This design was run with a modified .lib file in place of the original IHP SG13G2 PDK's. Gate delays, capacitances and power were changed (see the excerpt below), so these are not the results of the original IHP SG13G2. The PDK's .lef, .gds and wire RC files are unchanged.

<file path="src/rtl/define.sv">
// Shared definitions for the instruction-memory loader: FSM state encoding
// and the SRAM word geometry.
package imem_loader_pkg;

    localparam int IM_WORD_BYTES = 4;

    typedef enum logic [2:0] {
        ST_IDLE   = 3'd0,
        ST_LEN_LO = 3'd1,
        ST_LEN_HI = 3'd2,
        ST_DATA   = 3'd3,
        ST_WRITE  = 3'd4,
        ST_DONE   = 3'd5,
        ST_ERR    = 3'd6
    } state_e;

endpackage

</file>
<file path="src/rtl/imem_loader_byte_packer.sv">
// Little-endian 8-to-32 assembler. The first byte of a word lands in [7:0].
// word_vld_o fires combinationally with the 4th byte so the caller can
// capture the complete word on the same edge that accepts that byte.
module byte_packer (
    input  logic        clk,
    input  logic        rst,
    input  logic        clr_i,
    input  logic        byte_vld_i,
    input  logic [7:0]  byte_i,
    output logic        word_vld_o,
    output logic [31:0] word_o
);

    logic [1:0]  cnt_q;
    logic [23:0] sh_q;

    // Only the three earlier bytes need storage; the 4th is still on byte_i.
    assign word_o     = {byte_i, sh_q};
    assign word_vld_o = byte_vld_i && (cnt_q == 2'd3);

    // Shift bytes in from the top and count 0..3, wrapping on each word.
    always_ff @(posedge clk or negedge rst) begin
        if (!rst) begin
            cnt_q <= 2'd0;
            sh_q  <= 24'h0;
        end else if (clr_i) begin
            cnt_q <= 2'd0;
            sh_q  <= 24'h0;
        end else if (byte_vld_i) begin
            cnt_q <= cnt_q + 2'd1;
            sh_q  <= {byte_i, sh_q[23:8]};
        end
    end

endmodule

</file>
<file path="src/rtl/imem_loader.sv">
// Boot-time program loader: receives a length-prefixed byte stream and
// writes it word by word into the instruction SRAM while holding the core
// in reset. Releases the core only after a complete, legal load.
module imem_loader
    import imem_loader_pkg::*;
#(
    parameter logic [31:0] BASE_ADDR = 32'h0000_0000,
    parameter int          MAX_WORDS = 16384
) (
    input  logic        clk,
    input  logic        rst,
    input  logic        start,
    input  logic        s_valid,
    input  logic [7:0]  s_data,
    output logic        s_ready,
    output logic [3:0]  im_w_en,
    output logic [31:0] im_addr,
    output logic [31:0] im_wdata,
    output logic        cpu_hold,
    output logic        done,
    output logic        err,
    output logic [15:0] word_cnt
);

    state_e      state_q;
    logic        s_ready_q;
    logic [3:0]  im_w_en_q;
    logic [31:0] im_addr_q;
    logic [31:0] im_wdata_q;
    logic        cpu_hold_q;
    logic        done_q;
    logic        err_q;
    logic [15:0] word_cnt_q;
    logic [15:0] n_q;
    logic [7:0]  len_lo_q;

    logic        idle_like;
    logic        xfer;
    logic [15:0] len_w;
    logic [15:0] cnt_inc;
    logic        pk_vld;
    logic [31:0] pk_word;

    assign idle_like = (state_q == ST_IDLE) || (state_q == ST_DONE) || (state_q == ST_ERR);
    assign xfer      = s_valid && s_ready_q;
    assign len_w     = {s_data, len_lo_q};
    assign cnt_inc   = word_cnt_q + 16'd1;

    byte_packer u_packer (
        .clk        (clk),
        .rst        (rst),
        .clr_i      (start && idle_like),
        .byte_vld_i (xfer && (state_q == ST_DATA)),
        .byte_i     (s_data),
        .word_vld_o (pk_vld),
        .word_o     (pk_word)
    );

    // Load sequencer; every output is a register updated alongside the state.
    // Because N is capped at MAX_WORDS and word_cnt stops at N, the highest
    // address ever written is BASE_ADDR + 4*(MAX_WORDS-1).
    always_ff @(posedge clk or negedge rst) begin
        if (!rst) begin
            state_q    <= ST_IDLE;
            s_ready_q  <= 1'b0;
            im_w_en_q  <= 4'b0000;
            im_addr_q  <= BASE_ADDR;
            im_wdata_q <= 32'h0;
            cpu_hold_q <= 1'b1;
            done_q     <= 1'b0;
            err_q      <= 1'b0;
            word_cnt_q <= 16'h0;
            n_q        <= 16'h0;
            len_lo_q   <= 8'h0;
        end else begin
            im_w_en_q <= 4'b0000;
            case (state_q)
                ST_IDLE, ST_DONE, ST_ERR: begin
                    if (start) begin
                        state_q    <= ST_LEN_LO;
                        s_ready_q  <= 1'b1;
                        word_cnt_q <= 16'h0;
                        done_q     <= 1'b0;
                        err_q      <= 1'b0;
                        cpu_hold_q <= 1'b1;
                    end
                end
                ST_LEN_LO: begin
                    if (xfer) begin
                        len_lo_q <= s_data;
                        state_q  <= ST_LEN_HI;
                    end
                end
                ST_LEN_HI: begin
                    if (xfer) begin
                        n_q <= len_w;
                        if (len_w == 16'h0) begin
                            state_q    <= ST_DONE;
                            s_ready_q  <= 1'b0;
                            done_q     <= 1'b1;
                            cpu_hold_q <= 1'b0;
                        end else if (32'(len_w) > 32'(MAX_WORDS)) begin
                            state_q   <= ST_ERR;
                            s_ready_q <= 1'b0;
                            err_q     <= 1'b1;
                        end else begin
                            state_q <= ST_DATA;
                        end
                    end
                end
                ST_DATA: begin
                    if (pk_vld) begin
                        state_q    <= ST_WRITE;
                        s_ready_q  <= 1'b0;
                        im_w_en_q  <= 4'b1111;
                        im_addr_q  <= BASE_ADDR + 32'(word_cnt_q) * 32'(IM_WORD_BYTES);
                        im_wdata_q <= pk_word;
                    end
                end
                ST_WRITE: begin
                    word_cnt_q <= cnt_inc;
                    if (cnt_inc == n_q) begin
                        state_q    <= ST_DONE;
                        done_q     <= 1'b1;
                        cpu_hold_q <= 1'b0;
                    end else begin
                        state_q   <= ST_DATA;
                        s_ready_q <= 1'b1;
                    end
                end
                default: begin
                    state_q   <= ST_IDLE;
                    s_ready_q <= 1'b0;
                end
            endcase
        end
    end

    assign s_ready  = s_ready_q;
    assign im_w_en  = im_w_en_q;
    assign im_addr  = im_addr_q;
    assign im_wdata = im_wdata_q;
    assign cpu_hold = cpu_hold_q;
    assign done     = done_q;
    assign err      = err_q;
    assign word_cnt = word_cnt_q;

endmodule

</file>
<file path="config.mk">
export PLATFORM = ihp-sg13g2
export DESIGN_NAME = imem_loader
export DESIGN_NICKNAME = d
export VERILOG_FILES = /design/src/rtl/define.sv /design/src/rtl/imem_loader_byte_packer.sv /design/src/rtl/imem_loader.sv
export SDC_FILE = /design/constraint.sdc
export NUM_CORES = 1
export LEC_CHECK = 0
export BUFFER_PORTS_ARGS = -buffer_cell sg13g2_buf_2
export CAP_MARGIN = 30
export CORE_MARGIN = 30
export CORE_UTILIZATION = 35
export DETAILED_ROUTE_END_ITERATION = 8
export LIB_FILES = /design/modified/sg13g2_stdcell_typ_1p20V_25C.lib
export PLACE_DENSITY = 0.59
export RECOVER_POWER = 100
export SLEW_MARGIN = 20
export SYNTH_ARGS = -nofsm -noshare
export SYNTH_HDL_FRONTEND = slang
export SYNTH_SLANG_ARGS = --single-unit
</file>
<file path="constraint.sdc">
create_clock -name clk -period 3.4 [get_ports clk]
set_input_delay 0.17 -clock clk [delete_from_list [all_inputs] [get_ports clk]]
set_output_delay 0.17 -clock clk [all_outputs]
set_load 0.01 [all_outputs]
</file>
<file path="ihp-sg13g2_excerpts/config.mk">
# Some lines of ihp-sg13g2/config.mk
# A value set with ?= is a default, which the design's own settings replace.
export DONT_USE_CELLS += \
sg13g2_lgcp_1 \
sg13g2_sighold \
sg13g2_slgcp_1 \
sg13g2_dfrbp_2
export IO_PLACER_V ?= Metal2
export IO_PLACER_H ?= Metal3
export MIN_ROUTING_LAYER    ?= Metal2
export MAX_ROUTING_LAYER    ?= Metal5
</file>
<file path="ihp-sg13g2_excerpts/tech.lef">
# Some lines of ihp-sg13g2/lef/sg13g2_tech.lef
LAYER Metal2
  TYPE ROUTING ;
  DIRECTION VERTICAL ;
  PITCH 0.48 ;
  WIDTH 0.20 ;
END Metal2
LAYER Metal3
  TYPE ROUTING ;
  DIRECTION HORIZONTAL ;
  PITCH 0.42 ;
  WIDTH 0.20 ;
END Metal3
LAYER Metal4
  TYPE ROUTING ;
  DIRECTION VERTICAL ;
  PITCH 0.48 ;
  WIDTH 0.20 ;
END Metal4
LAYER Metal5
  TYPE ROUTING ;
  DIRECTION HORIZONTAL ;
  PITCH 0.42 ;
  WIDTH 0.20 ;
END Metal5
# Some lines of ihp-sg13g2/lef/sg13g2_stdcell.lef
SITE CoreSite
  CLASS CORE ;
  SIZE 0.48 BY 3.78 ;
END CoreSite
</file>
<file path="ihp-sg13g2_excerpts/setRC.tcl">
# Some lines of ihp-sg13g2/setRC.tcl
# Resistance in kohm and capacitance in pF, per um of wire. Final timing uses extracted values instead.
set_layer_rc -layer Metal2 -resistance 2.53519E-03 -capacitance 1.69121E-04
set_layer_rc -layer Metal3 -resistance 1.54329E-03 -capacitance 1.82832E-04
set_layer_rc -layer Metal4 -resistance 6.31424E-04 -capacitance 1.66454E-04
set_layer_rc -layer Metal5 -resistance 6.84051E-04 -capacitance 8.57431E-05
set_wire_rc -signal -resistance 2.07259E-03 -capacitance 1.73072E-04
set_wire_rc -clock -resistance 2.48603E-03 -capacitance 1.44812E-04
</file>
<file path="ihp-sg13g2_excerpts/modified/cells.lib">
/* Modified .lib (not the original IHP SG13G2 values) */
/* An excerpt, not the whole library; the values are the modified ones that the flow read. Cells:
   for some kinds of gate, the type with the most instances after synthesis of run 1. Some cells of
   the worst setup path after synthesis of run 1 are included. Some of that path's arcs have their
   delay table, with only the index points near the path's slews and loads. Of an arc's conditions,
   only those that set its delay on the path are kept. The other tables are samples, cut to their
   first index points. Other cells, attributes and tables are omitted. */
/* /design/modified/sg13g2_stdcell_typ_1p20V_25C.lib (modified) */
library (sg13g2_stdcell_typ_1p20V_25C) {
  delay_model : table_lookup;
  capacitive_load_unit (1,pf);
  leakage_power_unit : "1pW";
  time_unit : "1ns";
  voltage_unit : "1V";
  input_threshold_pct_fall : 50;
  input_threshold_pct_rise : 50;
  nom_voltage : 1.2;
  output_threshold_pct_fall : 50;
  output_threshold_pct_rise : 50;
  slew_lower_threshold_pct_fall : 20;
  slew_lower_threshold_pct_rise : 20;
  slew_upper_threshold_pct_fall : 80;
  slew_upper_threshold_pct_rise : 80;
  power_lut_template (POWER_7x7ds1) {
    variable_1 : input_transition_time;
    variable_2 : total_output_net_capacitance;
  }
  lu_table_template (TIMING_DELAY_7x7ds1) {
    variable_1 : input_net_transition;
    variable_2 : total_output_net_capacitance;
  }
  power_lut_template (passive_POWER_7x1ds1) {
    variable_1 : input_transition_time;
  }
  cell (sg13g2_a21oi_1) {
    area : 9.072;
    cell_leakage_power : 125.925;
    pin (Y) {
      direction : "output";
      function : "!((A1*A2)+B1)";
    }
    pin (A1) {
      direction : "input";
      capacitance : 0.00349615;
    }
    pin (A2) {
      direction : "input";
      capacitance : 0.00353741;
    }
    pin (B1) {
      direction : "input";
      capacitance : 0.00333882;
    }
  }
  cell (sg13g2_a22oi_1) {
    area : 10.8486;
    pin (Y) {
      direction : "output";
      function : "!((A1*A2)+(B1*B2))";
      timing () {
        related_pin : "B1";
        timing_sense : negative_unate;
        timing_type : combinational;
        when : "(A1 * !A2)";
        cell_rise (TIMING_DELAY_7x7ds1) {
          index_1 ("0.0186, 0.0966");
          index_2 ("0.001, 0.0234, 0.039");
          values ( \
            "0.0946403, 0.314213, 0.463947", \
            "0.145405, 0.373877, 0.524074" \
          );
        }
      }
    }
    pin (A1) {
      direction : "input";
      capacitance : 0.00360019;
    }
    pin (A2) {
      direction : "input";
      capacitance : 0.003591;
    }
    pin (B1) {
      direction : "input";
      capacitance : 0.00352393;
    }
    pin (B2) {
      direction : "input";
      capacitance : 0.00349785;
    }
  }
  cell (sg13g2_and2_1) {
    area : 9.072;
    cell_leakage_power : 123.849;
    pin (X) {
      direction : "output";
      function : "(A*B)";
      timing () {
        related_pin : "A";
        timing_sense : positive_unate;
        timing_type : combinational;
        cell_rise (TIMING_DELAY_7x7ds1) {
          index_1 ("0.0186, 0.0966, 0.174");
          index_2 ("0.001, 0.0234, 0.039");
          values ( \
            "0.11138, 0.226938, 0.300359", \
            "0.165458, 0.282652, 0.355945", \
            "0.200946, 0.319528, 0.393201" \
          );
        }
      }
    }
    pin (A) {
      direction : "input";
      capacitance : 0.00264426;
    }
    pin (B) {
      direction : "input";
      capacitance : 0.00263756;
    }
  }
  cell (sg13g2_buf_1) {
    area : 7.2576;
    cell_leakage_power : 90.4599;
    pin (X) {
      direction : "output";
      function : "A";
    }
    pin (A) {
      direction : "input";
      capacitance : 0.00310084;
    }
  }
  cell (sg13g2_buf_16) {
    area : 45.36;
    pin (X) {
      direction : "output";
      function : "A";
      timing () {
        related_pin : "A";
        timing_sense : positive_unate;
        timing_type : combinational;
        cell_rise (TIMING_DELAY_7x7ds1) {
          index_1 ("0.0186, 0.0966, 0.174");
          index_2 ("0.001, 0.3744");
          values ( \
            "0.0638053, 0.148134", \
            "0.106715, 0.192405", \
            "0.13455, 0.222537" \
          );
        }
      }
    }
    pin (A) {
      direction : "input";
      capacitance : 0.0233584;
    }
  }
  cell (sg13g2_dfrbpq_1) {
    area : 48.9888;
    cell_leakage_power : 607.514;
    pin (Q) {
      direction : "output";
      function : "IQ";
      timing () {
        related_pin : "CLK";
        timing_sense : non_unate;
        timing_type : rising_edge;
        cell_rise (TIMING_DELAY_7x7ds1) {
          index_1 ("0.0186, 0.0966, 0.174");
          index_2 ("0.0234, 0.039");
          values ( \
            "0.21934, 0.262223", \
            "0.257105, 0.300103", \
            "0.282398, 0.325384" \
          );
        }
      }
    }
    pin (CLK) {
      direction : "input";
      capacitance : 0.00357289;
      internal_power () {
        rise_power (passive_POWER_7x1ds1) {
          index_1 ("0.0186, 0.0966");
          values ( \
            "0.00972118, 0.00938124" \
          );
        }
      }
    }
    pin (D) {
      direction : "input";
      capacitance : 0.00183131;
    }
    pin (RESET_B) {
      direction : "input";
      capacitance : 0.00656179;
    }
    ff (IQ,IQN) {
      clear : "RESET_B'";
      clocked_on : "CLK";
      next_state : "D";
    }
  }
  cell (sg13g2_inv_1) {
    area : 5.4432;
    cell_leakage_power : 38.432;
    pin (Y) {
      direction : "output";
      function : "!(A)";
      timing () {
        related_pin : "A";
        timing_sense : negative_unate;
        timing_type : combinational;
        cell_rise (TIMING_DELAY_7x7ds1) {
          index_1 ("0.0186, 0.0966, 0.174");
          index_2 ("0.001, 0.0234, 0.039");
          values ( \
            "0.0322866, 0.133288, 0.201175", \
            "0.0625384, 0.199985, 0.270577", \
            "0.0776511, 0.252817, 0.331642" \
          );
        }
      }
    }
    pin (A) {
      direction : "input";
      capacitance : 0.00361299;
    }
  }
  cell (sg13g2_mux2_1) {
    area : 18.144;
    cell_leakage_power : 184.754;
    pin (X) {
      direction : "output";
      function : "(!S*A0)+(S*A1)";
      timing () {
        related_pin : "A0";
        timing_sense : positive_unate;
        timing_type : combinational;
        cell_rise (TIMING_DELAY_7x7ds1) {
          index_1 ("0.0186, 0.0966, 0.174");
          index_2 ("0.001, 0.0234, 0.039");
          values ( \
            "0.115088, 0.217964, 0.282628", \
            "0.166823, 0.270183, 0.334988", \
            "0.202027, 0.306689, 0.371702" \
          );
        }
      }
      internal_power () {
        related_pin : "S";
        rise_power (POWER_7x7ds1) {
          index_1 ("0.0186, 0.0966, 0.174");
          index_2 ("0.001, 0.0234");
          values ( \
            "0.00517376, 0.0053907", \
            "0.0051217, 0.00532764", \
            "0.00510391, 0.0052695" \
          );
        }
      }
    }
    pin (A0) {
      direction : "input";
      capacitance : 0.00264152;
    }
    pin (A1) {
      direction : "input";
      capacitance : 0.00274038;
    }
    pin (S) {
      direction : "input";
      capacitance : 0.00479779;
    }
  }
  cell (sg13g2_nand2_1) {
    area : 7.2576;
    cell_leakage_power : 78.8082;
    pin (Y) {
      direction : "output";
      function : "!(A*B)";
    }
    pin (A) {
      direction : "input";
      capacitance : 0.00369399;
    }
    pin (B) {
      direction : "input";
      capacitance : 0.00381199;
    }
  }
  cell (sg13g2_nand3_1) {
    area : 9.072;
    pin (Y) {
      direction : "output";
      function : "!(A*B*C)";
      timing () {
        related_pin : "A";
        timing_sense : negative_unate;
        timing_type : combinational;
        cell_fall (TIMING_DELAY_7x7ds1) {
          index_1 ("0.3294, 0.6408");
          index_2 ("0.001, 0.0234, 0.039");
          values ( \
            "0.156812, 0.45125, 0.60338", \
            "0.20423, 0.582449, 0.76453" \
          );
        }
      }
    }
    pin (A) {
      direction : "input";
      capacitance : 0.00368611;
    }
    pin (B) {
      direction : "input";
      capacitance : 0.00385215;
    }
    pin (C) {
      direction : "input";
      capacitance : 0.00381334;
    }
  }
  cell (sg13g2_nor2_1) {
    area : 7.2576;
    cell_leakage_power : 52.2418;
    pin (Y) {
      direction : "output";
      function : "!(A+B)";
    }
    pin (A) {
      direction : "input";
      capacitance : 0.00288865;
    }
    pin (B) {
      direction : "input";
      capacitance : 0.00277311;
    }
  }
  cell (sg13g2_nor4_2) {
    area : 21.7728;
    pin (Y) {
      direction : "output";
      function : "!(A+B+C+D)";
      timing () {
        related_pin : "B";
        timing_sense : negative_unate;
        timing_type : combinational;
        cell_rise (TIMING_DELAY_7x7ds1) {
          index_1 ("0.0966, 0.174, 0.3294, 0.6408");
          index_2 ("0.001, 0.0468");
          values ( \
            "0.197658, 0.611862", \
            "0.222426, 0.643713", \
            "0.256552, 0.704111", \
            "0.297729, 0.81157" \
          );
        }
      }
    }
    pin (A) {
      direction : "input";
      capacitance : 0.00547094;
    }
    pin (B) {
      direction : "input";
      capacitance : 0.0054313;
    }
    pin (C) {
      direction : "input";
      capacitance : 0.00538846;
    }
    pin (D) {
      direction : "input";
      capacitance : 0.00525727;
    }
  }
  cell (sg13g2_o21ai_1) {
    area : 9.072;
    cell_leakage_power : 100.046;
    pin (Y) {
      direction : "output";
      function : "!((A1+A2)*B1)";
      timing () {
        related_pin : "A1";
        timing_sense : negative_unate;
        timing_type : combinational;
        cell_rise (TIMING_DELAY_7x7ds1) {
          index_1 ("0.0186, 0.0966");
          index_2 ("0.001, 0.0234, 0.039");
          values ( \
            "0.0969202, 0.324259, 0.479927", \
            "0.138255, 0.371246, 0.527324" \
          );
        }
      }
      internal_power () {
        related_pin : "B1";
        rise_power (POWER_7x7ds1) {
          index_1 ("0.0186, 0.0966, 0.174");
          index_2 ("0.001, 0.0234");
          values ( \
            "0.00153626, 0.00200214", \
            "0.00139714, 0.00178803", \
            "0.00153165, 0.00165681" \
          );
        }
      }
    }
    pin (A1) {
      direction : "input";
      capacitance : 0.003911;
    }
    pin (A2) {
      direction : "input";
      capacitance : 0.0038751;
    }
    pin (B1) {
      direction : "input";
      capacitance : 0.00372317;
    }
  }
  cell (sg13g2_or3_1) {
    area : 12.7008;
    cell_leakage_power : 65.8384;
    pin (X) {
      direction : "output";
      function : "(A+B+C)";
    }
    pin (A) {
      direction : "input";
      capacitance : 0.0031909;
    }
    pin (B) {
      direction : "input";
      capacitance : 0.00310898;
    }
    pin (C) {
      direction : "input";
      capacitance : 0.00295579;
    }
  }
  cell (sg13g2_or3_2) {
    area : 14.5152;
    pin (X) {
      direction : "output";
      function : "(A+B+C)";
      timing () {
        related_pin : "B";
        timing_sense : positive_unate;
        timing_type : combinational;
        cell_fall (TIMING_DELAY_7x7ds1) {
          index_1 ("0.0966, 0.174");
          index_2 ("0.001, 0.0468");
          values ( \
            "0.204317, 0.301978", \
            "0.229587, 0.327919" \
          );
        }
      }
    }
    pin (A) {
      direction : "input";
      capacitance : 0.0031804;
    }
    pin (B) {
      direction : "input";
      capacitance : 0.00310149;
    }
    pin (C) {
      direction : "input";
      capacitance : 0.00294795;
    }
  }
  cell (sg13g2_tielo) {
    area : 7.2576;
    cell_leakage_power : 40.4936;
    pin (L_LO) {
      direction : "output";
      function : "0";
    }
  }
  cell (sg13g2_xnor2_1) {
    area : 14.5152;
    cell_leakage_power : 175.29;
    pin (Y) {
      direction : "output";
      function : "!(A^B)";
      timing () {
        related_pin : "A";
        timing_sense : non_unate;
        timing_type : combinational;
        cell_rise (TIMING_DELAY_7x7ds1) {
          index_1 ("0.0186, 0.0966, 0.174");
          index_2 ("0.001, 0.0234, 0.039");
          values ( \
            "0.0543961, 0.186415, 0.276347", \
            "0.0819378, 0.218583, 0.308879", \
            "0.0990472, 0.246367, 0.337443" \
          );
        }
      }
    }
    pin (A) {
      direction : "input";
      capacitance : 0.00736454;
    }
    pin (B) {
      direction : "input";
      capacitance : 0.00666569;
    }
  }
}
</file>
(results with the modified .lib)
Word-level counts from Yosys, hierarchy flattened
Cells that the tools add are included.
{"block": "totals", "inputBits": 12, "reg_bits": 125, "elab_cells": 92, "out_inout_bits": 88}
{"block": "classes", "n_bitwise": 1, "mux": 36, "order_cmp": 1, "n_addsub": 2, "n_eq_ne": 18, "reduce_logical": 21}
{"op": "2-to-1 mux 24 bit", "count": 2}
{"op": "one-hot mux 16 bit (2 select lines)", "count": 1}
{"op": "2-to-1 mux 3 bit", "count": 7}
{"op": "!= test 2 bit (second input constant)", "count": 9}
{"op": "adder 16 x 1 -> 16 bit (second input constant)", "count": 1}
{"op": "equality test 16 bit", "count": 1}
{"op": "> comparator 16 x 15 -> 1 bit (second input constant)", "count": 1}
{"op": "logical NOT 16 bit", "count": 1}
{"op": "2-to-1 mux 1 bit", "count": 16}
{"op": "2-to-1 mux 16 bit", "count": 1}
{"op": "one-hot mux 3 bit (5 select lines)", "count": 1}
{"op": "AND reduction 5 bit", "count": 2}
{"op": "equality test 3 bit (second input constant)", "count": 3}
{"op": "2-to-1 mux 4 bit", "count": 2}
{"op": "AND reduction 2 bit", "count": 4}
{"op": "equality test 3 x 2 -> 1 bit (second input constant)", "count": 2}
{"op": "one-hot mux 1 bit (3 select lines)", "count": 2}
{"op": "AND reduction 6 bit", "count": 1}
{"op": "nonzero test 2 bit", "count": 3}
{"op": "one-hot mux 1 bit (5 select lines)", "count": 1}
{"op": "logical AND 1 bit", "count": 4}
{"op": "2-to-1 mux 2 bit", "count": 2}
{"op": "AND reduction 4 bit", "count": 1}
{"op": "equality test 3 x 1 -> 1 bit (second input constant)", "count": 1}
{"op": "other kinds (9)", "count": 10}

Logic depth before layout (Yosys ltp)
Gate-level depths: netlist of run 1.
{"block": "depth", "word_depth": 5, "mapped_depth": 10, "ltp_nobuf": 7}

Hierarchy
Synthesis of run 1 repeated with hierarchy kept, for this count alone.
{"block": "unflattened", "hier_cells": 561, "area_unflattened_um2": 10860.9}
{"module": "imem_loader", "area_each_um2": 8600.1, "cells_per_inst": 440, "instances": 1, "seq_area_each_um2": 4702.9}
{"module": "byte_packer", "area_each_um2": 2260.7, "cells_per_inst": 121, "instances": 1, "seq_area_each_um2": 1273.7}

Worst setup path before layout of run 1
OpenSTA, ideal clock, no wires.
{"block": "synth_timing", "path_kind": "register to register", "startpoint": "reg word_cnt_q[8], in the netlist word_cnt[8]", "endpoint": "reg state_q[2]", "t_arrival_ns": 2.173, "period_less_slack_ns": 2.316, "path_stages_with_launch": 9, "t_required_ns": 3.257, "setup_time_ns": 0.143, "n_path_buf": 1, "path_slack_ns": 1.084, "path_cell_list": "dfrbpq_1 > buf_16 > nand4_1 > nor4_2 > nand3_1 > a221oi_1 > nand3_1 > or3_2 > a22oi_1"}
{"block": "synth_between", "elab_chain_len": 4}
{"element": "from (decl)", "line_no": "imem_loader.sv:33", "rtl": "logic [15:0] word_cnt_q;"}
{"element": "from (signal assigned)", "line_no": "imem_loader.sv:121", "rtl": "word_cnt_q <= cnt_inc;"}
{"element": "adder 16 x 1 -> 16 bit", "line_no": "imem_loader.sv:47", "rtl": "assign cnt_inc = word_cnt_q + 16'd1;"}
{"element": "equality test 16 bit", "line_no": "imem_loader.sv:122", "rtl": "if (cnt_inc == n_q) begin"}
{"element": "2-to-1 mux 3 bit", "line_no": "imem_loader.sv:122"}
{"element": "one-hot mux 3 bit (5 select lines)", "line_no": "imem_loader.sv:77", "rtl": "case (state_q)"}
{"element": "to (signal assigned)", "line_no": "imem_loader.sv:80", "rtl": "state_q <= ST_LEN_LO;"}
{"element": "to (signal assigned)", "line_no": "imem_loader.sv:123", "rtl": "state_q <= ST_DONE;"}
{"element": "to (signal assigned)", "line_no": "imem_loader.sv:127", "rtl": "state_q <= ST_DATA;"}
{"element": "to (decl)", "line_no": "imem_loader.sv:25", "rtl": "state_e state_q;"}
No other way between the ends.
A chain may end at the register's enable or synchronous reset.

Final worst setup path of run 1
{"block": "layout_timing", "startpoint": "reg word_cnt_q[10], in the netlist word_cnt[10]", "endpoint": "reg state_q[2]"}
Same word-level chain as after synthesis.

Use of the excerpt's cells after synthesis of run 1
{"cell": "dfrbpq_1", "count": 122, "area_um2": 5976.6}
{"cell": "o21ai_1", "count": 87, "area_um2": 789.3}
{"cell": "nand2_1", "count": 55, "area_um2": 399.2}
{"cell": "mux2_1", "count": 48, "area_um2": 870.9}
{"cell": "buf_1", "count": 48, "area_um2": 348.4}
{"cell": "nand3_1", "count": 41, "area_um2": 372.0}
{"cell": "inv_1", "count": 37, "area_um2": 201.4}
{"cell": "nor2_1", "count": 24, "area_um2": 174.2}
{"cell": "a21oi_1", "count": 15, "area_um2": 136.1}
{"cell": "xnor2_1", "count": 10, "area_um2": 145.2}
{"cell": "and2_1", "count": 7, "area_um2": 63.5}
{"cell": "a22oi_1", "count": 5, "area_um2": 54.2}
{"cell": "nor4_2", "count": 2, "area_um2": 43.5}
{"cell": "or3_1", "count": 2, "area_um2": 25.4}
{"cell": "buf_16", "count": 1, "area_um2": 45.4}
{"cell": "or3_2", "count": 1, "area_um2": 14.5}
{"cell": "tielo", "count": 1, "area_um2": 7.3}
{"cell": "types not in the excerpt (16)", "count": 78, "area_um2": 934.4}
{"cell": "all cells", "count": 584, "area_um2": 10601.4}

Worst setup path after synthesis of run 1, arc by arc
OpenSTA, ideal clock, no wires.
{"block": "synth_launch", "path_kind": "register to register", "launch_clk_at_ns": 0.0000}
{"cell": "dfrbpq_1", "pins": "CLK->Q", "edge_in_out": "rise->rise", "input_transition_ns": 0.0000, "load_cap_pF": 0.0338, "cell_delay_ns": 0.2388}
{"cell": "buf_16", "pins": "A->X", "edge_in_out": "rise->rise", "input_transition_ns": 0.1431, "load_cap_pF": 0.0377, "cell_delay_ns": 0.1320}
{"cell": "nand4_1", "pins": "A->Y", "edge_in_out": "rise->fall", "input_transition_ns": 0.0333, "load_cap_pF": 0.0105, "cell_delay_ns": 0.2013}
{"cell": "nor4_2", "pins": "B->Y", "edge_in_out": "fall->rise", "input_transition_ns": 0.2334, "load_cap_pF": 0.0286, "cell_delay_ns": 0.4949}
{"cell": "nand3_1", "pins": "A->Y", "edge_in_out": "rise->fall", "input_transition_ns": 0.4564, "load_cap_pF": 0.0034, "cell_delay_ns": 0.2114}
{"cell": "a221oi_1", "pins": "B1->Y", "edge_in_out": "fall->rise", "input_transition_ns": 0.1712, "load_cap_pF": 0.0040, "cell_delay_ns": 0.2801}
{"cell": "nand3_1", "pins": "C->Y", "edge_in_out": "rise->fall", "input_transition_ns": 0.2019, "load_cap_pF": 0.0097, "cell_delay_ns": 0.2375}
{"cell": "or3_2", "pins": "B->X", "edge_in_out": "fall->fall", "input_transition_ns": 0.1682, "load_cap_pF": 0.0106, "cell_delay_ns": 0.2484}
{"cell": "a22oi_1", "pins": "B1->Y", "edge_in_out": "fall->rise", "input_transition_ns": 0.0580, "load_cap_pF": 0.0018, "cell_delay_ns": 0.1285}
{"block": "synth_path_end", "t_arrival_ns": 2.1728, "t_required_ns": 3.2570, "path_slack_ns": 1.0842}

(results with the modified .lib)
==> impl_results.md, run 1 <==
* Pins over their fanout limit at 1
* Max Slew Vio Count at 0
* Initial antenna violation count at 0
* Number of H-tree levels at 5
* Failing checks: fanout limit
* Routed wl Metal4 at roughly 270 microns
* Crit path time final at 2.68 ns
* Post-synth design cell area at 0.0106 sq mm
* Maximum clock rate at approximately 370 MHz
* Library cells used by synthesis at 33
* Detailed-route via count at between 4000 and 5000
* Clock latency on the worst-skew pair at 0.49 ns
* Final HPWL from detailed placement at 18.1 mm
* Most common cell in the synthesized netlist: dfrbpq_1
* Number of synthesis warnings at 1
* Final GP Congestion at about 0.55
* Worst Tran Pin Value at ~0.83 ns
* # rows at 45
* # Taps at 0
* Register area share after synthesis at 0.564
* Clk slew on worst S/H paths at 0.03 ns
* Buffers on Ports at 83
* CTS tree: built
* Max-slew headroom at 0.667
* Synthesized instance count at 584
* Top_reg_cell synth: dfrbpq_1
* Tcrit/Tclk final at 0.788
* Final worst setup slack at about 0.72 ns
* CP Cell Sequence: nand4_1 -> nor4_2 -> nand3_1 -> a221oi_1 -> nand3_1 -> or3_2 -> a22oi_1
* Setup TNS at 0 ns
* Final Setup Violations at 0
* Area of the multi-input gates at 0.00384 sq mm
* Post-CTS resize count at 0
* # fillers at around 1800
* PD cells at 347 mW/mm^2
* Layout Cell Area excl Fill at ~0.013 sq mm
* Complex-gate fraction of the synthesized area at 0.0962
* Nets at 758
* Pre-CTS setup slack at approximately 0.77 ns
* Worst setup SP type: flop
* Status: finished, violations left
* Max Fanout on Critical Path at 8
* Lkg Pwr at roughly 830 nW
* Peak VDD IR at 0.00488 V
* Main combinational cell family by area after synthesis: simple AND/OR/NAND/NOR gates
* Largest net degree at the start of global routing at 17
* Post-Synthesis Mean Instance Area at approximately 18 sq um
* Simple-gate share of the synthesized area at 0.157
* Top-area cell type share of the netlist area at 0.564
* Final Hold Viols at 0
* Reg area at roughly 0.0060 sq mm
* DR iter-0 viols at 201
* Xor/xnor share of the synthesized area at 0.0233
* Top post-synthesis cells by area: dfrbpq_1 (56%), mux2_1 (8.2%), o21ai_1 (7.4%), nand2_1 (3.8%), nand3_1 (3.5%)
* Initial Util at 0.359
* Yosys reg bits at roughly 120
* Worst path most repeated cell: nand3_1
* Via count of the first global-routing pass at 4903
* Clk root buf: buf_8
* Worst Setup Path Type: reg -> reg
* Cell Count, Final, Fillers Out at between 700 and 800
* Post-Route WL at around 23 mm
* Core box area at 0.0296 sq mm
* Max clock buf depth at 3
* Fraction of final layout cells sized beyond drive strength 1 at 0.0827
* CTS Buf Count at between 40 and 50
* Drt pass-1 iters at 4
* Io pins at 100
* Top post-synthesis cells by count: dfrbpq_1 (122), o21ai_1 (87), nand2_1 (55)
* All-Layer GR Usage at 0.0564
* Die ar. at 0.0548 sq mm
* Metal2 WL at about 12 mm
* RSZ-0062 raised after global routing: no
* Synth area leader: dfrbpq_1
* Wire per inst at roughly 31 microns
* CP Capture Type: flop
* First-pass GRT wire length at approximately 35 mm
* Congestion Overflow GR at 0
* Arr. time, crit path at slightly above 3 ns
* Slowest cell on crit path: nor4_2
* DR DRC count at 0
* Clock Sinks at approximately 120
* Post-synthesis mux area share at 0.0857
* Min-Delay Path Class: in -> reg
* Metal3 Wirelength at ~10 mm
* Placed Instances at 687
* Chip Width at about 230 microns
* P&R area growth vs syn at 21.7%
* Cell Area, Placed at 0.0114 sq mm
* Die Ht at around 230 microns
* Slowest cell delay on critical path at approximately 0.60 ns
* Req. time, crit path at around 3.7 ns
* Max Cap Viol at 0
* DRT antenna net count at 0
* # diodes at 0
* Vias/cell at just over 6
* Skew final at 0.0156 ns
-- state kept, by name (all words and copies together) (netlist names), 2 cells and up --
signal / count
u_packer.cnt_q: 2
len_lo_q: 8
u_packer.sh_q: 24
im_addr: 16
n_q: 16
im_wdata: 32
state_q: 3
word_cnt: 16
-- kinds of logic (layout without fill, tap and decap cells) --
kind of cell	count (synthesis)	after routing
xor gates and xnor gates	17	17
muxes	49	49
DFF	122	122
other	1	16
and+or+nand+nor	187	187
AOI/OAI and AO/OA	110	110
buffers and inverters	98	249
-- final timing paths --
| check | start | end | slack [ns] | cells past startpoint |
|---|---|---|---|---|
| hold reg to reg | im_wdata[17]$_DFFE_PN0P_ | im_wdata[17]$_DFFE_PN0P_ | 0.34 | 2 |
| min in group asynchronous | rst | im_wdata[10]$_DFFE_PN0P_ | 0.51 | 2 |
| max in group asynchronous | rst | word_cnt[10]$_DFFE_PN0P_ | 1.87 | 5 |
| hold / removal | s_data[7] | len_lo_q[7]$_DFFE_PN0P_ | 0.03 | 2 |
| setup / recovery | word_cnt[10]$_DFFE_PN0P_ | state_q[2]$_DFFE_PN0P_ | 0.72 | 7 |
| setup reg to reg | word_cnt[10]$_DFFE_PN0P_ | state_q[2]$_DFFE_PN0P_ | 0.72 | 7 |
-- per-layer routing --
metal | GRT usage | vias up | part of all wire
Metal1 | - | 2389 | -
Metal2 | 0.138 | 2194 | 0.54
Metal3 | 0.0921 | 64 | 0.45
Metal4 | 0 | 0 | 0.012
Metal5 | 0 | - | 0
-- area by class of cell --
class	instances	area share
repair buffers	157	0.0953
multi-input cells	363	0.298
tie cells	16	0.00900
flip-flops and latches	122	0.463
clock inverters	6	0.00253
inverters	37	0.0156
clock buffers	49	0.117
-- worst max-delay path, delay by kind of cell, from the launching register on --
| kind | cells | cell delay (ns) |
|---|---|---|
| AO/OA/AOI/OAI | 2 | 0.46 |
| flip-flops | 1 | 0.28 |
| AND/OR/NAND/NOR | 5 | 1.80 |
-- repair_timing --
action | in CTS | in global routing
endpoints found under the hold margin | 18 | 0
hold buffers | 8 | 0
setup buffers | 0 | 0
-- cells in the final DEF, fill, tap and decap left out, types with 10 or more instances in the layout --
cell      instances
a21oi_1          15
inv_1            43
buf_16           16
nand2_1          55
nor2_1           24
nand4_1          11
buf_1           139
nor3_1           12
tielo            16
xnor2_1          10
nand3_1          41
buf_2            10
dfrbpq_1        122
mux2_1           48
buf_8            33
o21ai_1          87
-- stage by stage --
step                hold slack, ns   util  power, W
finish                      0.0266  0.437   0.00448
global route                0.0208  0.437   0.00467
CTS                        0.00691  0.441   0.00450
detailed placement           0.333  0.385   0.00290
global placement             0.331  0.385   0.00288
floorplan                    0.266      -   0.00268
-- power breakdown --
| part | switching [W] | internal, W | total, W |
|---|---|---|---|
| combinational | 0.000479 | 0.000256 | 0.000736 |
| sequential | 0.000146 | 0.00202 | 0.00216 |
| clock | 0.000673 | 0.000904 | 0.00158 |
| total | 0.00130 | 0.00318 | 0.00448 |
(Power assumes the default switching activity.)
==> run 2: changes to the inputs <==
--- a/config.mk
+++ b/config.mk
@@ -5,13 +5,14 @@
 export SDC_FILE = /design/constraint.sdc
 export NUM_CORES = 1
 export LEC_CHECK = 0
+export ABC_AREA = 1
 export BUFFER_PORTS_ARGS = -buffer_cell sg13g2_buf_2
 export CAP_MARGIN = 30
 export CORE_MARGIN = 30
 export CORE_UTILIZATION = 35
 export DETAILED_ROUTE_END_ITERATION = 8
 export LIB_FILES = /design/modified/sg13g2_stdcell_typ_1p20V_25C.lib
-export PLACE_DENSITY = 0.59
+export PLACE_DENSITY = 0.6
 export RECOVER_POWER = 100
 export SLEW_MARGIN = 20
 export SYNTH_ARGS = -nofsm -noshare
==> constraint.sdc (replaced) <==
create_clock -name clk -period 2.5 [get_ports clk]
set_input_delay 0.125 -clock clk [delete_from_list [all_inputs] [get_ports clk]]
set_output_delay 0.125 -clock clk [all_outputs]
set_load 0.01 [all_outputs]
(results with the modified .lib)
==> run 2 against run 1 <==
Net effect:
- the run ends with fanout limit, setup timing unresolved
- power grew 43%
- via count decreased by 1.5%
- sequential cell count unchanged
- sequential power up 33%
- die area shrank 6.1%
- cell count rose by 11%
- first-iteration DRC count up 3.0%
- critical path depth is 20 higher
- register-to-register slack got worse by 1.3 ns
- highest routed layer unchanged
- core utilization up 3.5 points
- combinational power up 85%
- synthesized cell count decreased by 3.4%
==> impl_results.md, run 2 <==
* Max FFs per register at 32 (unchanged)
* Number of H-tree levels at 5 (unchanged)
* Max-slew headroom at 0.852 (was 0.667)
* Pins over their fanout limit at 1 (unchanged)
* CTS Hold Buffers Added at 0 (was 8)
* DRT antenna net count at 0 (unchanged)
* Reg2Reg Setup Slack at -0.58 ns (was 0.72 ns)
* Pre-CTS setup slack at -0.452 ns (was 0.769 ns)
* Post-synth design cell area at 0.00974 sq mm (was 0.0106 sq mm)
* Req. time, crit path at 2.85 ns (was 3.74 ns)
* Register area share after synthesis at 0.614 (was 0.564)
* Detailed-route via count at 4577 (was 4647)
* GR Layer Usage Metal2 at 0.135 (was 0.138)
* Top_reg_cell synth: dfrbpq_1 (unchanged)
* Tcrit/Tclk final at 1.23 (was 0.788)
* Most common cell in the synthesized netlist: dfrbpq_1 (unchanged)
* Final HPWL from detailed placement at 17.0 mm (was 18.1 mm)
* Arr. time, crit path at 3.43 ns (was 3.02 ns)
* Post-Route WL at 22.3 mm (was 23.0 mm)
* Synthesized instance count at 564 (was 584)
* Worst Tran Pin Value at 0.372 ns (was 0.835 ns)
* Metal4 usage at 0.00102 (was 0)
* Metal3 Use GR at 0.0981 (was 0.0921)
* Largest net degree at the start of global routing at 17 (unchanged)
* Max Fanout on Critical Path at 3 (was 8)
* Worst Setup Path Type: reg -> reg (unchanged)
* # rows at 44 (was 45)
* # Taps at 0 (unchanged)
* Final Setup Violations at 6 (was 0)
* Min-Delay Path Class: in -> reg (unchanged)
* Nets at 837 (was 758)
* Library cells used by synthesis at 23 (was 33)
* Area of the multi-input gates at 0.00323 sq mm (was 0.00384 sq mm)
* Setup TNS at -2.79 ns (was 0 ns)
* All-Layer GR Usage at 0.0577 (was 0.0564)
* Clock Sinks at 122 (unchanged)
* Clock latency on the worst-skew pair at 0.50 ns (was 0.49 ns)
* First-pass GRT wire length at 33.6 mm (was 34.9 mm)
* Io pins at 100 (unchanged)
* DR iter-0 viols at 207 (was 201)
* Post-Synthesis Mean Instance Area at 17.3 sq um (was 18.2 sq um)
* CP Capture Type: flop (unchanged)
* RR Startpoint: word_cnt[2]$_DFFE_PN0P_ (was word_cnt[10]$_DFFE_PN0P_)
* Synth area leader: dfrbpq_1 (unchanged)
* Slowest cell on crit path: nand3_1 (was nor4_2)
* # fillers at 1634 (was 1784)
* Congestion Overflow GR at 0 (unchanged)
* Initial antenna violation count at 0 (unchanged)
* Max Slew Vio Count at 0 (unchanged)
* RSZ-0062 raised after global routing: yes (was no)
* Worst path most repeated cell: buf_1 (was nand3_1)
* Skew final at 0.0192 ns (was 0.0156 ns)
* Buffers on Ports at 83 (unchanged)
* GR peak layer: Metal2 (unchanged)
* Number of synthesis warnings at 1 (unchanged)
* Top-area cell type share of the netlist area at 0.614 (was 0.564)
* Maximum clock rate at 325 MHz (was 373 MHz)
* Via count of the first global-routing pass at 4763 (was 4903)
* Final GP Congestion at 0.550 (was 0.548)
* Die Ht at 227 microns (was 234 microns)
* Wire per inst at 26.9 microns (was 30.6 microns)
* Max clock buf depth at 3 (unchanged)
* Fraction of final layout cells sized beyond drive strength 1 at 0.142 (was 0.0827)
* Placed Instances at 730 (was 687)
* Core box area at 0.0277 sq mm (was 0.0296 sq mm)
* Worst hold endpoint: im_wdata[30]$_DFFE_PN0P_ (was len_lo_q[7]$_DFFE_PN0P_)
* Final worst setup slack at -0.581 ns (was 0.722 ns)
* Final Hold Viols at 0 (unchanged)
* Slowest cell delay on critical path at 0.21 ns (was 0.60 ns)
* Total power draw at 0.00639 W (was 0.00448 W)
* CTS Buf Count at 49 (unchanged)
* P&R area growth vs syn at 34.2% (was 21.7%)
* Chip Width at 227 microns (was 234 microns)
* Status: finished, violations left (unchanged)
* Vias/cell at 5.51 (was 6.20)
* Clk slew on worst S/H paths at 0.03 ns (about the same)
* Failing checks: fanout limit, setup timing (was fanout limit)
* Cell family with most CP delay: buffers and inverters (was simple AND/OR/NAND/NOR gates)
* Reg2reg end: word_cnt[8]$_DFFE_PN0P_ (was state_q[2]$_DFFE_PN0P_)
* Max Cap Viol at 0 (unchanged)
* Commonest non-fill, non-tap cell in the layout: buf_1 (unchanged)
* Cell Area, Placed at 0.0111 sq mm (was 0.0114 sq mm)
* HP Start: s_data[6] (was s_data[7])
* Initial Util at 0.352 (was 0.359)
* DR DRC count at 0 (unchanged)
* Peak VDD IR at 0.0142 V (was 0.00488 V)
* Reg area at 0.00598 sq mm (about the same)
* Clk root buf: buf_8 (unchanged)
* Top post-synthesis cells by area: dfrbpq_1 (61%), o21ai_1 (9.9%), nand2_1 (8.7%), xnor2_1 (4.3%), inv_1 (3.6%) (was dfrbpq_1 (56%), mux2_1 (8.2%), o21ai_1 (7.4%), nand2_1 (3.8%), nand3_1 (3.5%))
* Die ar. at 0.0514 sq mm (was 0.0548 sq mm)
* Crit path time final at 3.08 ns (was 2.68 ns)
* Drt pass-1 iters at 4 (unchanged)
* CTS tree: built (unchanged)
* Hold depth at 3 (was 2)
* # diodes at 0 (unchanged)
* Layout Cell Area excl Fill at 0.0131 sq mm (was 0.0129 sq mm)
* Worst setup SP type: flop (unchanged)
* Yosys reg bits at 122 (unchanged)
* PD cells at 489 mW/mm^2 (was 347 mW/mm^2)
* Lkg Pwr at 741 nW (was 825 nW)
* Reg2reg path depth at 27 (was 7)
* Top post-synthesis cells by count: dfrbpq_1 (122), nand2_1 (117), o21ai_1 (106) (was dfrbpq_1 (122), o21ai_1 (87), nand2_1 (55))
* Worst Path Buf+Inv at 20 (was 0)
* Most frequent cells in the layout: buf_1 (213), dfrbpq_1 (118), nand2_1 (112) (was buf_1 (139), dfrbpq_1 (122), o21ai_1 (87))
* Cell Count, Final, Fillers Out at 830 (was 750)
## run 2: cell count changes after synthesis, moves of 6 or more
cell     delta
xnor2_1    +19
and3_1      -6
inv_1      +28
o21ai_1    +19
nand3_1    -28
and2_1      -7
nand4_1     -9
nand2_1    +62
nor3_1      -6
buf_1       -8
mux2_1     -36
buf_4       -8
a21oi_1     -8
## run 2: timing repair
action | 4_1_cts | 5_1_grt
gates resized for setup | 13 | 30
pin swaps | 6 | 11
gates cloned | 0 | 0
setup endpoints to repair | 44 | 51
setup buffers | 32 | 17
## run 2: metal layers
metal   wire length, microns  part of all wire  vias up
Metal1                     -                 -     2417
Metal2                 11300              0.51     2063
Metal3                 10500              0.47       97
Metal4                   551             0.025        0
Metal5                     0                 0        -
## run 2: worst max path at each step
stage,startpoint,to,cells past startpoint
after CTS,word_cnt[2]$_DFFE_PN0P_,cpu_hold$_DFFE_PN1P_,15
after detailed placement,word_cnt[2]$_DFFE_PN0P_,cpu_hold$_DFFE_PN1P_,18
final,word_cnt[2]$_DFFE_PN0P_,word_cnt[8]$_DFFE_PN0P_,27
after global placement,word_cnt[0]$_DFFE_PN0P_,s_ready$_DFFE_PN0P_,21
after global routing,word_cnt[1]$_DFFE_PN0P_,word_cnt[8]$_DFFE_PN0P_,27
after floorplan,word_cnt[0]$_DFFE_PN0P_,cpu_hold$_DFFE_PN1P_,14
## run 2: metrics by stage
| stage | utilization | hold slack, ns |
|---|---|---|
| 6_report | 0.472 | 0.121 |
| 5_1_grt | 0.472 | 0.110 |
| 4_1_cts | 0.469 | 0.101 |
| 3_5_place_dp | 0.402 | 0.335 |
| 3_3_place_gp | 0.402 | 0.328 |
| 2_1_floorplan | - | 0.221 |
## run 2: power breakdown
part / switching, W / internal (W)
Clock: 0.000918 / 0.00123
Combinational: 0.000891 / 0.000464
Sequential: 0.000156 / 0.00273
Total: 0.00196 / 0.00443
## run 2: layout make-up
cell class,instances,area share
Clock buffer,50,0.116
Clock inverter,6,0.00250
Inverter,65,0.0283
Multi-Input combinational cell,335,0.247
Sequential cell,122,0.458
Tie cell,16,0.00889
Timing Repair Buffer,236,0.139
## run 2: tightest hold or removal path, cell delays in order
cell     delay, ns
buf_2         0.08
inv_1         0.21
o21ai_1       0.16
## run 2: logic make-up (layout without fill, tap and decap cells)
group,Yosys count,in the layout,synth area share
compound gates,113,113,0.105
other cells,1,16,0.000745
simple gates,179,179,0.145
buf+inv,106,357,0.0671
mux,12,12,0.0224
flops,122,122,0.614
xor+xnor,31,31,0.0462
==> run 3: changes to the inputs <==
--- a/config.mk
+++ b/config.mk
@@ -12,8 +12,9 @@
 export CORE_UTILIZATION = 35
 export DETAILED_ROUTE_END_ITERATION = 8
 export LIB_FILES = /design/modified/sg13g2_stdcell_typ_1p20V_25C.lib
+export MAX_ROUTING_LAYER = Metal4
 export PLACE_DENSITY = 0.6
-export RECOVER_POWER = 100
+export RECOVER_POWER = 50
 export SLEW_MARGIN = 20
 export SYNTH_ARGS = -nofsm -noshare
 export SYNTH_HDL_FRONTEND = slang
(results with the modified .lib)
==> run 3 against run 2 <==
Net effect:
- the flow still finishes with violations (fanout limit, setup timing)
- non-clock buffer count decreased by 1
- sequential cell count unchanged
- die area is the same
- worst setup slack lost 0.012 ns
- critical endpoint unchanged
==> impl_results.md, run 3 (synthesized netlist as in run 2, its figures left out) <==
* Number of H-tree levels at 5 (unchanged)
* Worst Tran Pin Value at 0.366 ns (was 0.372 ns)
* Failing checks: fanout limit, setup timing (unchanged)
* Max-slew headroom at 0.854 (was 0.852)
* Final Setup Violations at 6 (unchanged)
* Crit path time final at 3.09 ns (was 3.08 ns)
* Core box area at 0.0277 sq mm (unchanged)
* DR DRC count at 0 (unchanged)
* Metal2 WL at 11.3 mm (about the same)
* Via count of the first global-routing pass at 4793 (was 4763)
* # Taps at 0 (unchanged)
* Peak VDD IR at 0.0140 V (was 0.0142 V)
* CTS tree: built (unchanged)
* DRT antenna net count at 0 (unchanged)
* Io pins at 100 (unchanged)
* Req. time, crit path at 2.85 ns (about the same)
* Tcrit/Tclk final at 1.24 (was 1.23)
* Initial antenna violation count at 0 (unchanged)
* Die Ht at 227 microns (unchanged)
* First-pass GRT wire length at 33.8 mm (was 33.6 mm)
* Reg area at 0.00598 sq mm (unchanged)
* Buffers on Ports at 83 (unchanged)
* # fillers at 1631 (was 1634)
* Max clock buf depth at 3 (unchanged)
* Congestion Overflow GR at 0 (unchanged)
* Final Hold Viols at 0 (unchanged)
* Final hold slack at 0.124 ns (was 0.121 ns)
* Clk slew on worst S/H paths at 0.03 ns (about the same)
* Arr. time, crit path at 3.44 ns (was 3.43 ns)
* Nets at 836 (was 837)
* Clock latency on the worst-skew pair at 0.49 ns (was 0.50 ns)
* Die ar. at 0.0514 sq mm (unchanged)
* Cell Count, Final, Fillers Out at 829 (was 830)
* CTS Buf Count at 49 (unchanged)
* PD cells at 487 mW/mm^2 (was 489 mW/mm^2)
* CTS Hold Buffers Added at 0 (unchanged)
* Most frequent cells in the layout: buf_1 (171), dfrbpq_1 (118), nand2_1 (112) (was buf_1 (213), dfrbpq_1 (118), nand2_1 (112))
* Initial Util at 0.352 (unchanged)
* Drt pass-1 iters at 4 (unchanged)
* Fraction of final layout cells sized beyond drive strength 1 at 0.192 (was 0.142)
* Max Fanout on Critical Path at 3 (unchanged)
* Core Util, Final at 0.474 (was 0.472)
* Worst Setup Path Type: reg -> reg (unchanged)
* Skew final at 0.0181 ns (was 0.0192 ns)
* Vias/cell at 5.55 (was 5.51)
* RSZ-0062 raised after global routing: yes (unchanged)
* Maximum clock rate at 323 MHz (was 325 MHz)
* Final worst setup slack at -0.593 ns (was -0.581 ns)
* Min-Delay Path Class: in -> reg (unchanged)
* CP Capture Type: flop (unchanged)
* Worst setup SP type: flop (unchanged)
* Largest net degree at the start of global routing at 17 (unchanged)
* Pre-CTS setup slack at -0.452 ns (unchanged)
* # rows at 44 (unchanged)
* Final HPWL from detailed placement at 17.0 mm (unchanged)
* Post-Route WL at 22.3 mm (about the same)
* Total power draw at 0.00639 W (about the same)
* DR iter-0 viols at 245 (was 207)
* Commonest non-fill, non-tap cell in the layout: buf_1 (unchanged)
* Wire per inst at 26.8 microns (was 26.9 microns)
* Max Cap Viol at 0 (unchanged)
* Pins over their fanout limit at 1 (unchanged)
* Status: finished, violations left (unchanged)
* Max Slew Vio Count at 0 (unchanged)
* Clk root buf: buf_8 (unchanged)
* Placed Instances at 730 (unchanged)
* Routed wl Metal4 at 468 microns (was 551 microns)
* Max FFs per register at 32 (unchanged)
* P&R area growth vs syn at 34.8% (was 34.2%)
* Area of the multi-input gates at 0.00323 sq mm (unchanged)
* Clock Sinks at 122 (unchanged)
* All-Layer GR Usage at 0.0799 (was 0.0577)
* Chip Width at 227 microns (unchanged)
* Final GP Congestion at 0.677 (was 0.550)
* Detailed-route via count at 4600 (was 4577)
* Lkg Pwr at 740 nW (was 741 nW)
* # diodes at 0 (unchanged)
* Metal3 Wirelength at 10.5 mm (about the same)
* Reg2Reg Setup Slack at -0.59 ns (was -0.58 ns)
[run 3: final timing paths]
check,start,to,cells after the start
worst max-delay path,word_cnt[2]$_DFFE_PN0P_,word_cnt[8]$_DFFE_PN0P_,27
worst min-delay path,s_data[6],im_wdata[30]$_DFFE_PN0P_,3
worst max register to register,word_cnt[2]$_DFFE_PN0P_,word_cnt[8]$_DFFE_PN0P_,27
worst min register to register,u_packer.sh_q[4]$_DFFE_PN0P_,u_packer.sh_q[4]$_DFFE_PN0P_,2
max in group asynchronous,rst,n_q[0]$_DFFE_PN0P_,4
min in group asynchronous,rst,n_q[7]$_DFFE_PN0P_,2
[run 3: stage by stage]
stage | area [sq um] | setup TNS, ns
detailed placement | 11100 | -7.62
CTS | 13000 | -2.44
finish | 13100 | -2.80
global placement | 11100 | -4.98
floorplan | 9850 | -2.23
global route | 13100 | -4.72
[run 3: repair_timing]
action                     in CTS  in global routing
setup buffers                  32                 16
pin swaps                       6                 11
gates resized for setup        13                 30
setup endpoints to repair      44                 51
[run 3: layout make-up]
cell class | count | area share
clock buffer | 50 | 0.115
sequential | 122 | 0.456
multi-input combinational | 335 | 0.246
timing repair buffer | 235 | 0.143
inverter | 65 | 0.0282
clock inverter | 6 | 0.00249
tie | 16 | 0.00884
[run 3: power breakdown]
part / switching, W / internal [W] / total (W)
clock network: 0.000916 / 0.00123 / 0.00215
logic: 0.000888 / 0.000468 / 0.00136
registers: 0.000156 / 0.00273 / 0.00288
total: 0.00196 / 0.00443 / 0.00639
[run 3: metal layers]
layer,up-vias,track usage,share of wire
Metal3,88,0.0981,0.47
Metal1,2416,-,-
Metal2,2096,0.135,0.51
Metal4,0,0.00102,0.021
Metal5,-,-,0
[run 3: critical path, cell delays in order (launching register included)]
cell	delay, ns
dfrbpq_2	0.18
nand3_1	0.12
buf_2	0.13
nor3_2	0.15
nand3_1	0.21
buf_1	0.16
nor2_2	0.13
xnor2_1	0.16
buf_1	0.13
buf_1	0.09
buf_1	0.09
buf_1	0.09
buf_1	0.08
buf_1	0.09
buf_1	0.08
buf_1	0.07
buf_1	0.07
buf_1	0.08
buf_1	0.09
buf_1	0.08
buf_1	0.08
buf_1	0.08
buf_1	0.09
buf_1	0.10
buf_1	0.08
buf_1	0.08
nand2_1	0.08
o21ai_1	0.08
